$ cat config.mk
export PLATFORM = asap7
export DESIGN_NAME = starship_reset_sequencer
export DESIGN_NICKNAME = d
export VERILOG_FILES = /design/src/rtl/starship_reset_sequencer.sv
export SDC_FILE = /design/constraint.sdc
export NUM_CORES = 1
export LEC_CHECK = 0
export BUFFER_PORTS_ARGS = -buffer_cell BUFx2_ASAP7_75t_R
export CAP_MARGIN = 40
export CELL_PAD_IN_SITES_DETAIL_PLACEMENT = 0
export CELL_PAD_IN_SITES_GLOBAL_PLACEMENT = 1
export CORE_ASPECT_RATIO = 1.5
export CORE_MARGIN = 1
export CORE_UTILIZATION = 30
export CORNER = WC
export CTS_CLUSTER_SIZE = 12
export DETAILED_ROUTE_END_ITERATION = 16
export PLACE_DENSITY_LB_ADDON = 0.1
export SLEW_MARGIN = 10
export SYNTH_ARGS = -nofsm -noshare
export SYNTH_HDL_FRONTEND = slang
export SYNTH_SLANG_ARGS = --single-unit
$ cat constraint.sdc
# times in ps, capacitances in fF
create_clock -name clock -period 619 [get_ports clock]
set_clock_uncertainty 15 [all_clocks]
set_input_delay 61.9 -clock clock [delete_from_list [all_inputs] [get_ports clock]]
set_output_delay 61.9 -clock clock [all_outputs]
set_load 0.5 [all_outputs]
$ cat src/rtl/starship_reset_sequencer.sv
`default_nettype none
// ============================================================================
//  Module   : starship_reset_sequencer
//  Purpose  : Power-up and runtime reset sequencer for a MIG DDR3-backed SoC.
//             It holds the MIG in reset, waits for clock lock and DDR3
//             calibration, then releases the debug domain and, after a
//             stagger, the core. At runtime it handles debug-module
//             non-debug resets, fuzzing meta-reset strobes and loss of
//             lock/calibration. A calibration timeout parks the block in a
//             terminal FAIL state.
//  Ports    : clock               - single clock, rising edge
//             reset_n             - asynchronous active-low reset
//             mmcm_locked         - MIG clock-manager lock status
//             init_calib_complete - MIG DDR3 calibration done
//             ndreset             - debug-module non-debug reset request
//             meta_req            - one-cycle meta-reset request pulse
//             mig_sys_rst         - active-high MIG system reset
//             debug_reset         - active-high debug-domain reset
//             core_reset          - active-high core/SoC reset
//             meta_reset          - active-high meta-reset strobe
//             fail                - sticky calibration-timeout flag
//             state               - current state encoding (3 bits)
//             restart_count       - saturating lock/calibration-loss count
//  Revision : 1.0 - initial release
// ============================================================================
module starship_reset_sequencer #(
  parameter int HOLD_CYCLES    = 16,       // >= 2
  parameter int STAGGER_CYCLES = 8,        // >= 1
  parameter int CALIB_TIMEOUT  = 1000000,  // >= 2
  parameter int CNT_W          = 24        // must hold the largest of the above
) (
  input  logic       clock,
  input  logic       reset_n,
  input  logic       mmcm_locked,
  input  logic       init_calib_complete,
  input  logic       ndreset,
  input  logic       meta_req,
  output logic       mig_sys_rst,
  output logic       debug_reset,
  output logic       core_reset,
  output logic       meta_reset,
  output logic       fail,
  output logic [2:0] state,
  output logic [7:0] restart_count
);

  typedef enum logic [2:0] {
    S_HOLD       = 3'd0,
    S_WAIT_CALIB = 3'd1,
    S_DEBUG_REL  = 3'd2,
    S_RUN        = 3'd3,
    S_CORE_HOLD  = 3'd4,
    S_META       = 3'd5,
    S_FAIL       = 3'd6
  } state_t;

  localparam logic [CNT_W-1:0] c_hold_last    = CNT_W'(HOLD_CYCLES - 1);
  localparam logic [CNT_W-1:0] c_stagger_last = CNT_W'(STAGGER_CYCLES - 1);
  localparam logic [CNT_W-1:0] c_calib_last   = CNT_W'(CALIB_TIMEOUT - 1);
  localparam logic [CNT_W-1:0] c_cnt_one      = CNT_W'(1);
  localparam logic [CNT_W-1:0] c_cnt_max      = {CNT_W{1'b1}};
  localparam logic [7:0]       c_restart_max  = 8'hFF;

  state_t           r_state;
  logic [CNT_W-1:0] r_cnt;
  logic [7:0]       r_restart_count;
  logic             r_mig_sys_rst;
  logic             r_debug_reset;
  logic             r_core_reset;
  logic             r_meta_reset;
  logic             r_fail;

  state_t           w_next_state;
  logic             w_link_ok;
  logic             w_link_lost;

  assign w_link_ok = mmcm_locked & init_calib_complete;

  // Next-state selection. Link loss is checked first in every post-calibration
  // state so that a dropped lock always wins over local sequencing.
  always_comb begin
    w_next_state = r_state;
    w_link_lost  = 1'b0;
    case (r_state)
      S_HOLD: begin
        if (r_cnt == c_hold_last) w_next_state = S_WAIT_CALIB;
      end
      S_WAIT_CALIB: begin
        // Calibration completing in the timeout cycle takes precedence.
        if (w_link_ok)                  w_next_state = S_DEBUG_REL;
        else if (r_cnt == c_calib_last) w_next_state = S_FAIL;
      end
      S_DEBUG_REL: begin
        if (!w_link_ok) begin
          w_next_state = S_HOLD;
          w_link_lost  = 1'b1;
        end else if (r_cnt == c_stagger_last) begin
          w_next_state = S_RUN;
        end
      end
      S_RUN: begin
        if (!w_link_ok) begin
          w_next_state = S_HOLD;
          w_link_lost  = 1'b1;
        end else if (ndreset) begin
          w_next_state = S_CORE_HOLD;
        end else if (meta_req) begin
          w_next_state = S_META;
        end
      end
      S_CORE_HOLD: begin
        // Minimum hold length is enforced, then the core stays in reset for
        // as long as the debug module keeps ndreset asserted.
        if (!w_link_ok) begin
          w_next_state = S_HOLD;
          w_link_lost  = 1'b1;
        end else if ((r_cnt >= c_hold_last) && !ndreset) begin
          w_next_state = S_RUN;
        end
      end
      S_META: begin
        if (!w_link_ok) begin
          w_next_state = S_HOLD;
          w_link_lost  = 1'b1;
        end else if (r_cnt == c_hold_last) begin
          w_next_state = S_RUN;
        end
      end
      S_FAIL: begin
        w_next_state = S_FAIL;
      end
      default: begin
        // Unused encoding 7 recovers through a fresh reset hold.
        w_next_state = S_HOLD;
      end
    endcase
  end

  // All state, counter and outputs update together; outputs are decoded from
  // the next state so they change on the same edge as the state itself.
  always_ff @(posedge clock or negedge reset_n) begin
    if (!reset_n) begin
      r_state         <= S_HOLD;
      r_cnt           <= '0;
      r_restart_count <= '0;
      r_mig_sys_rst   <= 1'b1;
      r_debug_reset   <= 1'b1;
      r_core_reset    <= 1'b1;
      r_meta_reset    <= 1'b0;
      r_fail          <= 1'b0;
    end else begin
      r_state <= w_next_state;

      // Counter restarts on every state change and saturates so a very long
      // ndreset in CORE_HOLD cannot wrap it back below the hold threshold.
      if (w_next_state != r_state) begin
        r_cnt <= '0;
      end else if (r_cnt != c_cnt_max) begin
        r_cnt <= r_cnt + c_cnt_one;
      end

      if (w_link_lost && (r_restart_count != c_restart_max)) begin
        r_restart_count <= r_restart_count + 8'd1;
      end

      r_mig_sys_rst <= (w_next_state == S_HOLD);
      r_debug_reset <= (w_next_state == S_HOLD) ||
                       (w_next_state == S_WAIT_CALIB) ||
                       (w_next_state == S_FAIL);
      r_core_reset  <= (w_next_state != S_RUN);
      r_meta_reset  <= (w_next_state == S_META);
      r_fail        <= (w_next_state == S_FAIL);
    end
  end

  assign state         = r_state;
  assign restart_count = r_restart_count;
  assign mig_sys_rst   = r_mig_sys_rst;
  assign debug_reset   = r_debug_reset;
  assign core_reset    = r_core_reset;
  assign meta_reset    = r_meta_reset;
  assign fail          = r_fail;

endmodule
`default_nettype wire

### Word level (Yosys, flattened, before mapping)

Index checks and enable logic that the tools add are counted.

| cells by class | value |
|---|---|
| $add $sub $neg | 2 |
| magnitude comparators | 1 |
| equality and inequality tests | 16 |
| multiplexer cells | 17 |
| bitwise operators | 1 |
| reduce and logical (&&, ||, !) cells | 9 |

Operators with widths:

| operator | count |
|---|---|
| 24-bit two-way mux | 2 |
| 3-bit two-way mux | 12 |
| 24-bit by 1-bit adder with 24-bit output (second input constant) | 1 |
| 24-bit by 20-bit == test with 1-bit output (second input constant) | 1 |
| 24-bit by 3-bit == test with 1-bit output (second input constant) | 1 |
| 24-bit by 4-bit == test with 1-bit output (second input constant) | 1 |
| 24-bit by 4-bit >= comparator with 1-bit output (second input constant) | 1 |
| 24-bit inequality test (second input constant) | 1 |
| 3-bit case mux with 7 select lines | 1 |
| 3-bit == test (second input constant) | 5 |
| 8-bit by 1-bit adder with 8-bit output (second input constant) | 1 |
| 8-bit inequality test (second input constant) | 1 |
| 3-bit by 1-bit == test with 1-bit output (second input constant) | 2 |
| 3-bit by 2-bit == test with 1-bit output (second input constant) | 2 |
| 3-bit zero test | 2 |
| 4-bit OR reduction | 1 |
| 3-bit by 2-bit inequality test with 1-bit output (second input constant) | 1 |
| 3-bit inequality test | 1 |
| 1-bit logical AND | 2 |
| 1-bit logical OR | 2 |
| 1-bit two-way mux | 2 |
| 2-bit nonzero test | 1 |
| 1-bit AND | 1 |
| 1-bit zero test | 1 |

| storage, ports and cells | value |
|---|---|
| bits in registers | 40 |
| input port bits | 6 |
| output and inout port bits | 16 |
| word-level logic and storage cells | 54 |

### Longest topological paths before layout

Gate-level depths: netlist (run 1).

| depth | value |
|---|---|
| depth after elaboration | 8 |
| mapped depth | 8 |
| mapped depth without buffers | 7 |

### Worst setup path before layout (run 1)

OpenSTA, ideal clock, no wires.

| timing path | value |
|---|---|
| kind | register to register |
| from | register r_cnt[4] |
| to | register r_cnt[18] |
| setup time | 36.0 ps |
| data arrival time | 502.4 ps |
| required time | 568.0 ps |
| setup slack | 65.6 ps |
| stages on the path, launching flop included | 8 |
| path buffers | 1 |
| clock period less this slack | 553.4 ps |
| cell sequence | DFFASRHQNx1 > OR4x1 > OR3x1 > BUFx3 > OR3x1 > OR4x1 > XOR2x2 > AND4x2 |

| between the ends | value |
|---|---|
| longest elaborated chain between the ends | 7 |
| elaborated cells between the ends (all ways) | 21 |
| classes of those cells | add/sub (1); order compare (1); eq/ne (5); mux (12); reduce/logical (2) |

Ends and longest elaborated chain:

| item | RTL line | RTL |
|---|---|---|
| start, declared | 65 | `logic [CNT_W-1:0] r_cnt;` |
| start signal, assigned | 159 | `r_cnt <= r_cnt + c_cnt_one;` |
| 24-bit by 4-bit >= comparator with 1-bit output | 117 | `end else if ((r_cnt >= c_hold_last) && !ndreset) begin` |
| 1-bit logical AND | 117 |  |
| 3-bit two-way mux | 117 |  |
| 3-bit two-way mux | 114 | `if (!w_link_ok) begin` |
| 3-bit case mux with 7 select lines | 84 | `case (r_state)` |
| 3-bit inequality test | 156 | `if (w_next_state != r_state) begin` |
| 24-bit two-way mux or 2-bit nonzero test (tied branches) | n/a |  |

Parallel ways exist; a longest one is shown, timed or not. The select of a mux whose other input is x is not followed.
A chain may end at the register's enable or synchronous reset.

### Final worst setup path (run 1)

| timing path | value |
|---|---|
| from | register r_cnt[3] |
| to | register r_cnt[18] |

The elaborated chain is that of the path after synthesis.

==> reports/qor.csv, run 1 <==
stage,metric,value,unit
clocking,"CTS clk-pin slew, worst paths",38,ps
min_path,worst min path class,in -> async,
floorplan,Rows,50,
clocking,setup bufs post-CTS,0,
clocking,H-Tree Depth,2,
logic_synthesis,post-synth design cell area,37.8,um^2
layout,Final Core Density,36.4,%
layout,Seq. cell area,15.2,um^2
layout,diodes inserted,0,
detailed_routing,ANT nets after route,0,
timing,final hold violation count,0,
placement,dpl hpwl,596,um
floorplan,Die H,15.8,um
timing,RSZ-0062 raised after global routing,no,
critical_path,worst-path cell chain,OR4x1 > OR3x1 > OR3x1 > OR4x1 > XOR2x2 > AND4x2,
floorplan,Starting Density,30.7,%
critical_path,Worst Setup Start Kind,register,
clocking,Clock Latency Late Sink,82,ps
timing,worst hold slack,14.4,ps
floorplan,total core area,123,um^2
power,Max IR drop VDD,0.00114,V
logic_synthesis,fraction of registers with async set/reset,100,%
placement,IO Port Bufs,21,
timing,final slew viol count,0,
floorplan,Die Area,176,um^2
timing,Final Critical Period,575,ps
detailed_routing,wire per inst,1.93,um
detailed_routing,Iteration-0 DRC Markers,43,
detailed_routing,Avg Vias per Cell,6.29,
detailed_routing,drt pass-1 iters,3,
clocking,Sink Count,40,
timing,setup violators final,0,
grt,total global routing track utilization,5.99,%
placement,Final Wtd Congestion,0.556,
logic_synthesis,Synth Flop Type,DFFASRHQNx1,
critical_path,Top delay family on crit path,simple AND/OR/NAND/NOR gates,
layout,share of cells above drive strength 1,37.4,%
critical_path,CP Max Fanout,6,
layout,"commonest cells after routing, fill and taps aside","40 x DFFASRHQNx1, 40 x TIEHIx1, 35 x BUFx2",
run,Max-Cap Viols,0,
layout,multi-input logic area,20.4,um^2
logic_synthesis,Yosys reg bits,40,
logic_synthesis,synthesized area per cell,0.144,um^2
clocking,Max clock buf depth,2,
clocking,Post-CTS Hold Fix Bufs,1,
clocking,Root Driver,BUFx4,
power,Leakage Power,516,nW
clocking,cts repair resizes,0,
logic_synthesis,count of different cell masters after synthesis,35,
timing,Slew headroom,30.6,%
critical_path,slowest CP cell,DFFASRHQNx1,
critical_path,CP Capture Type,register,
grt,grt ovf,0,
critical_path,critical path class,reg -> reg,
layout,Layout area overhead,18.7,%
detailed_routing,final wirelength,838,um
clocking,number of buffers created by CTS,5,
critical_path,Buffers & Inverters on Critical Path,0,
logic_synthesis,"Seq/Total Area, Yosys",40.1,%
status,run status,finished clean,
critical_path,CP arrival,615,ps
clocking,CTS tree,built,
timing,worst-margin pin slew,222,ps
grt,pin count of the biggest net entering global routing,30,
timing,setup_tns,0,ps
floorplan,die width,11.2,um
critical_path,critical path required time,659,ps
detailed_routing,DR vias,2731,
grt,vias in the first global route,2639,
timing,fmax,1.74,GHz
logic_synthesis,yosys warns,1,
layout,# nets final,339,
timing,final critical-path share of the clock period,93.0,%
logic_synthesis,synthesized instance count,263,
grt,first-pass GRT wire length,1.32,mm
critical_path,Crit path largest cell delay,109,ps
layout,fillers,657,
detailed_routing,drc violations,0,
power,Power Density,4180,nW/um^2
floorplan,top-level I/O count,22,
==> layer usage <==
metal | wire [um] | GRT usage, % | vias up
M7 | 0 | 0 | -
M5 | 16 | 1.68 | 0
M3 | 477 | 14.1 | 82
M1 | - | - | 1049
M4 | 30 | 1.25 | 12
M2 | 313 | 11.7 | 1588
M6 | 0 | 0 | 0
==> cell type report <==
type	count	area share, %
multi-input combinational	185	45.5
sequential	40	33.8
inverter	25	2.44
clock buffer	7	1.92
clock inverter	1	0.162
timing repair buffer	36	5.88
tap	100	6.49
tie	40	3.90
==> Yosys cell counts, drive strengths merged, types with 2 or more instances <==
library cell | number | share of area [%]
OAI21 | 3 | 0.93
AOI21 | 8 | 2.5
INV | 25 | 2.9
OR4 | 17 | 4.7
AND4 | 38 | 11
OR2 | 8 | 1.9
OA21 | 6 | 1.6
NAND3 | 2 | 0.85
NOR3 | 3 | 1.6
DFFASRHQN | 40 | 40
BUF | 12 | 2.9
NAND2 | 10 | 2.3
AND2 | 9 | 2.1
AO21 | 6 | 1.4
OR3 | 30 | 7.0
NOR2 | 6 | 1.4
AND5 | 3 | 0.93
XNOR2 | 8 | 3.4
XOR2 | 13 | 5.5
AND3 | 9 | 2.1
==> state kept, by name (all words and copies together), names as in the netlist <==
| register | cells |
|---|---|
| restart_count | 8 |
| meta_reset | 1 |
| mig_sys_rst | 1 |
| fail | 1 |
| state | 3 |
| core_reset | 1 |
| debug_reset | 1 |
| r_cnt | 24 |
==> final timing paths <==
| check | from | to | slack, ps | cells past startpoint |
|---|---|---|---|---|
| min in group clock | init_calib_complete | restart_count[0] | 26 | 4 |
| max in group asynchronous | reset_n | r_cnt[5] | 417 | 3 |
| setup reg to reg | r_cnt[3] | r_cnt[18] | 44 | 6 |
| hold reg to reg | restart_count[7] | restart_count[7] | 72 | 1 |
| hold / removal | reset_n | restart_count[5] | 14 | 2 |
| setup / recovery | r_cnt[3] | r_cnt[18] | 44 | 6 |
==> stage by stage <==
step	setup slack, ps	cell area, um^2	instances	power (mW)
global placement	42.7	43.9	425	0.149
CTS	39.9	44.9	434	0.190
floorplan	65.6	39.5	302	0.131
global route	25.8	44.9	434	0.197
detailed placement	44.6	43.9	425	0.149
finish	43.6	44.9	434	0.188
==> power breakdown <==
group          switching [mW]  internal, mW  total, mW
clock network          0.0200        0.0204     0.0404
registers             0.00690        0.0534     0.0604
logic                  0.0424        0.0441     0.0870
==> cell families (layout without fill, tap and decap cells) <==
family | count (synthesis) | after routing | synth area share, %
AOI/OAI and AO/OA | 28 | 28 | 8.64
xor gates and xnor gates | 21 | 21 | 8.91
buffers and inverters | 37 | 69 | 5.82
DFF | 40 | 40 | 40.1
other | 1 | 40 | 0.116
and+or+nand+nor | 136 | 136 | 36.4
Note: power is estimated with default switching activity, not from simulation.
==> inputs of run 2 (changes only) <==
- clock period: 619 -> 710 ps (I/O delays scaled with it)
==> run 2 against run 1 <==
  * The run now ends with hold timing unresolved
  * Register-to-register slack gained 53 ps
  * Critical path type unchanged
  * Clock power shrank 20%
  * Largest power group unchanged
  * Wire length shrank 3.6%
==> reports/qor.csv, run 2 (synthesis results as in run 1) <==
stage,metric,value,unit
status,run status,"finished, violations left",
clocking,Post-CTS Hold Fix Bufs,0,
placement,dpl hpwl,579,um
timing,worst-margin pin slew,189,ps
clocking,"CTS clk-pin slew, worst paths",36,ps
timing,final hold violation count,1,
detailed_routing,M3 Routed Length,441,um
timing,final critical-path share of the clock period,86.4,%
layout,# nets final,330,
grt,pin count of the biggest net entering global routing,26,
status,failing checks,hold timing,
critical_path,Setup crit start,r_cnt[1],
power,Power Density,3490,nW/um^2
floorplan,total core area,123,um^2
run,Max-Cap Viols,0,
power,Max IR drop VDD,0.000941,V
detailed_routing,Iteration-0 DRC Markers,49,
clocking,Max clock buf depth,2,
critical_path,Worst Setup Start Kind,register,
critical_path,CP arrival,673,ps
floorplan,Die Area,176,um^2
detailed_routing,wire length on M2,305,um
detailed_routing,Avg Vias per Cell,6.33,
detailed_routing,routed wl M4,38,um
timing,final slew viol count,0,
min_path,worst min path class,in -> async,
clocking,Root Driver,BUFx4,
critical_path,Reg-to-Reg End,r_cnt[11],
layout,share of cells above drive strength 1,35.7,%
timing,fmax,1.63,GHz
floorplan,Rows,50,
detailed_routing,ANT nets after route,0,
detailed_routing,final wirelength,808,um
clocking,H-Tree Depth,2,
timing,Final Critical Period,613,ps
detailed_routing,drc violations,0,
layout,fillers,625,
placement,Final Wtd Congestion,0.539,
floorplan,Die H,15.8,um
placement,IO Port Bufs,21,
critical_path,Worst setup endpoint,r_cnt[11],
critical_path,critical path required time,770,ps
detailed_routing,DR vias,2692,
critical_path,CP Capture Type,register,
grt,total global routing track utilization,5.89,%
layout,Final Core Density,35.8,%
timing,worst hold slack,-0.0573,ps
layout,Final Non-Filler Cells,425,
critical_path,critical path class,reg -> reg,
clocking,number of buffers created by CTS,5,
floorplan,Starting Density,30.7,%
clocking,CTS tree,built,
timing,Slew headroom,41.0,%
floorplan,top-level I/O count,22,
layout,Layout area overhead,16.7,%
timing,setup violators final,0,
grt,vias in the first global route,2559,
critical_path,R2R setup slack,97,ps
clocking,setup bufs post-CTS,0,
power,Leakage Power,501,nW
detailed_routing,drt pass-1 iters,3,
critical_path,worst r2r src,r_cnt[1],
floorplan,die width,11.2,um
timing,RSZ-0062 raised after global routing,no,
layout,Largest register FFs,24,
grt,first-pass GRT wire length,1.32,mm
detailed_routing,wire per inst,1.90,um
timing,setup_tns,0,ps
layout,diodes inserted,0,
layout,"commonest cells after routing, fill and taps aside","40 x DFFASRHQNx1, 40 x TIEHIx1, 29 x OR3x1, 29 x BUFx2, 26 x AND4x2",
clocking,cts repair resizes,0,
grt,grt ovf,0,
clocking,Clock Latency Late Sink,81,ps
placement,placed cell count,417,
critical_path,R2R cell count,7,
clocking,Sink Count,40,
critical_path,CP Max Fanout,24,
layout,largest reg by FF count,r_cnt,
==> run 2: cell count changes in the layout (fill, tap and decap cells not counted) <==
cell	change
BUFx2	-6
BUFx3	-1
BUFx8	-1
INVx3	-1
==> run 2: how the worst min path moves through the flow <==
stage,cells past startpoint,end,start,slack (ps)
6_report,1,restart_count[5],reset_n,-0.06
2_1_floorplan,0,core_reset,reset_n,13
5_1_grt,1,restart_count[5],reset_n,3
4_1_cts,1,restart_count[5],reset_n,0.9
3_5_place_dp,1,restart_count[0],restart_count[0],76
3_3_place_gp,1,restart_count[0],restart_count[0],75
==> run 2: layer usage <==
metal | share of wire [%] | vias to the layer above | track usage, %
M7 | 0 | - | 0
M6 | 0 | 0 | 0
M5 | 2.6 | 0 | 1.85
M4 | 4.7 | 16 | 1.27
M3 | 55 | 79 | 13.2
M2 | 38 | 1566 | 12.0
M1 | - | 1031 | -
==> run 2: critical path, stage by stage, from the launching register on <==
cell,delay (ps)
DFFASRHQNx1,122
OR4x1,78
BUFx2,56
OR5x1,85
OA21x2,50
OR4x1,59
AO21x2,86
AND4x2,49
==> run 2: layout make-up <==
| type | count | area, um^2 | share of cell area (%) |
|---|---|---|---|
| Tap cell | 100 | 2.92 | 6.61 |
| Inverter | 25 | 1.09 | 2.48 |
| Clock buffer | 8 | 0.831 | 1.88 |
| Sequential cell | 40 | 15.2 | 34.4 |
| Tie cell | 40 | 1.75 | 3.96 |
| Multi-Input combinational cell | 185 | 20.4 | 46.3 |
| Timing Repair Buffer | 27 | 1.97 | 4.46 |
==> run 2: stage by stage <==
stage / power [mW] / cell area [um^2] / setup WS [ps] / hold slack, ps
floorplan: 0.114 / 39.5 / 157 / 13.2
global placement: 0.123 / 43.3 / 110 / 74.6
detailed placement: 0.123 / 43.3 / 104 / 76.1
CTS: 0.156 / 44.1 / 98.6 / 0.941
global route: 0.161 / 44.1 / 81.3 / 3.19
finish: 0.154 / 44.1 / 96.7 / -0.0573
==> run 2: report_power, final <==
| part | switching, mW | internal (mW) | total, mW |
|---|---|---|---|
| Combinational | 0.0324 | 0.0351 | 0.0679 |
| Clock | 0.0167 | 0.0158 | 0.0325 |
| Sequential | 0.00766 | 0.0461 | 0.0538 |
==> inputs of run 3 (changes only) <==
- CORE_MARGIN: 1 -> 0.75
- GPL_ROUTABILITY_DRIVEN: default -> 0
==> run 3 against run 2 <==
  * The flow now finishes without violations
  * Global-route usage up 0.44 points
  * Non-clock buffer count rose by 1
  * Wire length shrank 1.7%
  * Largest power group unchanged
==> reports/qor.csv, run 3 (synthesis results as in run 1) <==
stage,metric,value,unit
run,Max-Cap Viols,0,
min_path,worst min path class,in -> async,
placement,dpl hpwl,584,um
timing,final slew viol count,0,
critical_path,CP arrival,673,ps
layout,largest reg by FF count,r_cnt,
layout,Largest register FFs,24,
floorplan,Die Area,163,um^2
critical_path,Worst Setup Start Kind,register,
layout,Final Core Density,35.9,%
clocking,number of buffers created by CTS,5,
detailed_routing,drc violations,0,
power,cell internal pwr,97.0,uW
critical_path,crit-path most repeated cell,OR4x1,
clocking,setup bufs post-CTS,0,
critical_path,Top delay family on crit path,simple AND/OR/NAND/NOR gates,
detailed_routing,wire length on M2,289,um
detailed_routing,final wirelength,794,um
detailed_routing,ANT nets after route,0,
grt,grt ovf,0,
power,share of power burned in the clock network,20.8,%
power,Comb power frac,43.3,%
floorplan,top-level I/O count,22,
placement,dpl cell area,43.3,um^2
critical_path,CP Capture Type,register,
layout,"commonest cells after routing, fill and taps aside","40 x DFFASRHQNx1, 40 x TIEHIx1, 30 x BUFx2",
detailed_routing,routed wl M4,38,um
critical_path,critical path class,reg -> reg,
timing,worst hold slack,18.0,ps
detailed_routing,Avg Vias per Cell,6.29,
grt,vias in the first global route,2597,
detailed_routing,drt pass-1 iters,3,
critical_path,critical path required time,771,ps
placement,IO Port Bufs,21,
floorplan,Starting Density,30.7,%
critical_path,CP Max Fanout,24,
grt,total global routing track utilization,6.33,%
layout,diodes inserted,0,
power,Final Total Pwr,154,uW
timing,worst-margin pin slew,172,ps
clocking,CTS tree,built,
floorplan,total core area,123,um^2
layout,share of cells above drive strength 1,35.9,%
detailed_routing,M3 Routed Length,447,um
timing,Final WS setup,97.6,ps
layout,# nets final,331,
power,switching pwr,56.3,uW
floorplan,Rows,50,
clocking,Root Driver,BUFx4,
detailed_routing,DR vias,2679,
power,Leakage Power,502,nW
critical_path,slowest CP cell,DFFASRHQNx1,
critical_path,worst-path cell chain,OR4x1 > BUFx2 > OR5x1 > OA21x2 > OR4x1 > AO21x2 > AND4x2,
grt,first-pass GRT wire length,1.29,mm
critical_path,Crit path largest cell delay,123,ps
status,run status,finished clean,
timing,final hold violation count,0,
grt,pin count of the biggest net entering global routing,25,
clocking,Max clock buf depth,2,
timing,setup violators final,0,
clocking,H-Tree Depth,2,
timing,setup_tns,0,ps
timing,RSZ-0062 raised after global routing,no,
detailed_routing,wire per inst,1.86,um
clocking,Sink Count,40,
critical_path,Buffers & Inverters on Critical Path,1,
layout,fin area,44.2,um^2
timing,Slew headroom,46.3,%
floorplan,Die H,15.3,um
timing,final critical-path share of the clock period,86.3,%
layout,fillers,640,
power,Max IR drop VDD,0.000952,V
layout,Final Non-Filler Cells,426,
timing,fmax,1.63,GHz
floorplan,die width,10.7,um
timing,Final Critical Period,612,ps
layout,Layout area overhead,16.9,%
detailed_routing,Iteration-0 DRC Markers,50,
clocking,Clock Latency Late Sink,80,ps
placement,Place WS,101,ps
power,Flop pwr share,35.9,%
power,Power Density,3480,nW/um^2
clocking,"CTS clk-pin slew, worst paths",35,ps
placement,placed cell count,417,
power,switching part of the total,36.6,%
## run 3: cell count changes in the layout (fill, tap and decap cells not counted)
cell | before | now
BUFx2 | 29 | 30
## run 3: path summary, 6_finish.rpt
kind                                     start               end  slack [ps]  depth (start not counted)
max                                   r_cnt[1]         r_cnt[23]          98                          7
min                                    reset_n  restart_count[5]          18                          2
max reg2reg                           r_cnt[1]         r_cnt[23]          98                          7
min reg2reg                   restart_count[7]  restart_count[7]          71                          1
max in group asynchronous              reset_n         r_cnt[12]         506                          3
min in group clock         init_calib_complete  restart_count[0]          39                          4
## run 3: area by class of cell
class	count	area [um^2]	area share [%]
Tap cell	100	2.92	6.60
Multi-Input combinational cell	185	20.4	46.2
Timing Repair Buffer	28	2.04	4.62
Sequential cell	40	15.2	34.3
Inverter	25	1.09	2.47
Clock buffer	8	0.831	1.88
Tie cell	40	1.75	3.96
## run 3: per-layer routing
layer	global-route usage, %	share of wire, %	vias up
M1	-	-	1033
M2	12.5	36	1535
M3	14.7	56	93
M4	1.24	4.8	18
M5	1.92	2.3	0
M6	0	0	0
M7	0	0	-
## run 3: power groups by stage
stage	clock network (mW)	registers (mW)	logic [mW]
2_1_floorplan	0	0.0542	0.0601
3_3_place_gp	0	0.0564	0.0671
3_5_place_dp	0	0.0564	0.0668
4_1_cts	0.0332	0.0553	0.0672
5_1_grt	0.0348	0.0560	0.0705
6_report	0.0320	0.0552	0.0667
## run 3: timing repair
item	4_1_cts	5_1_grt
endpoints found under the hold margin	10	0
gates resized for setup	0	0
hold buffers	1	0
endpoints found under the setup margin	0	0
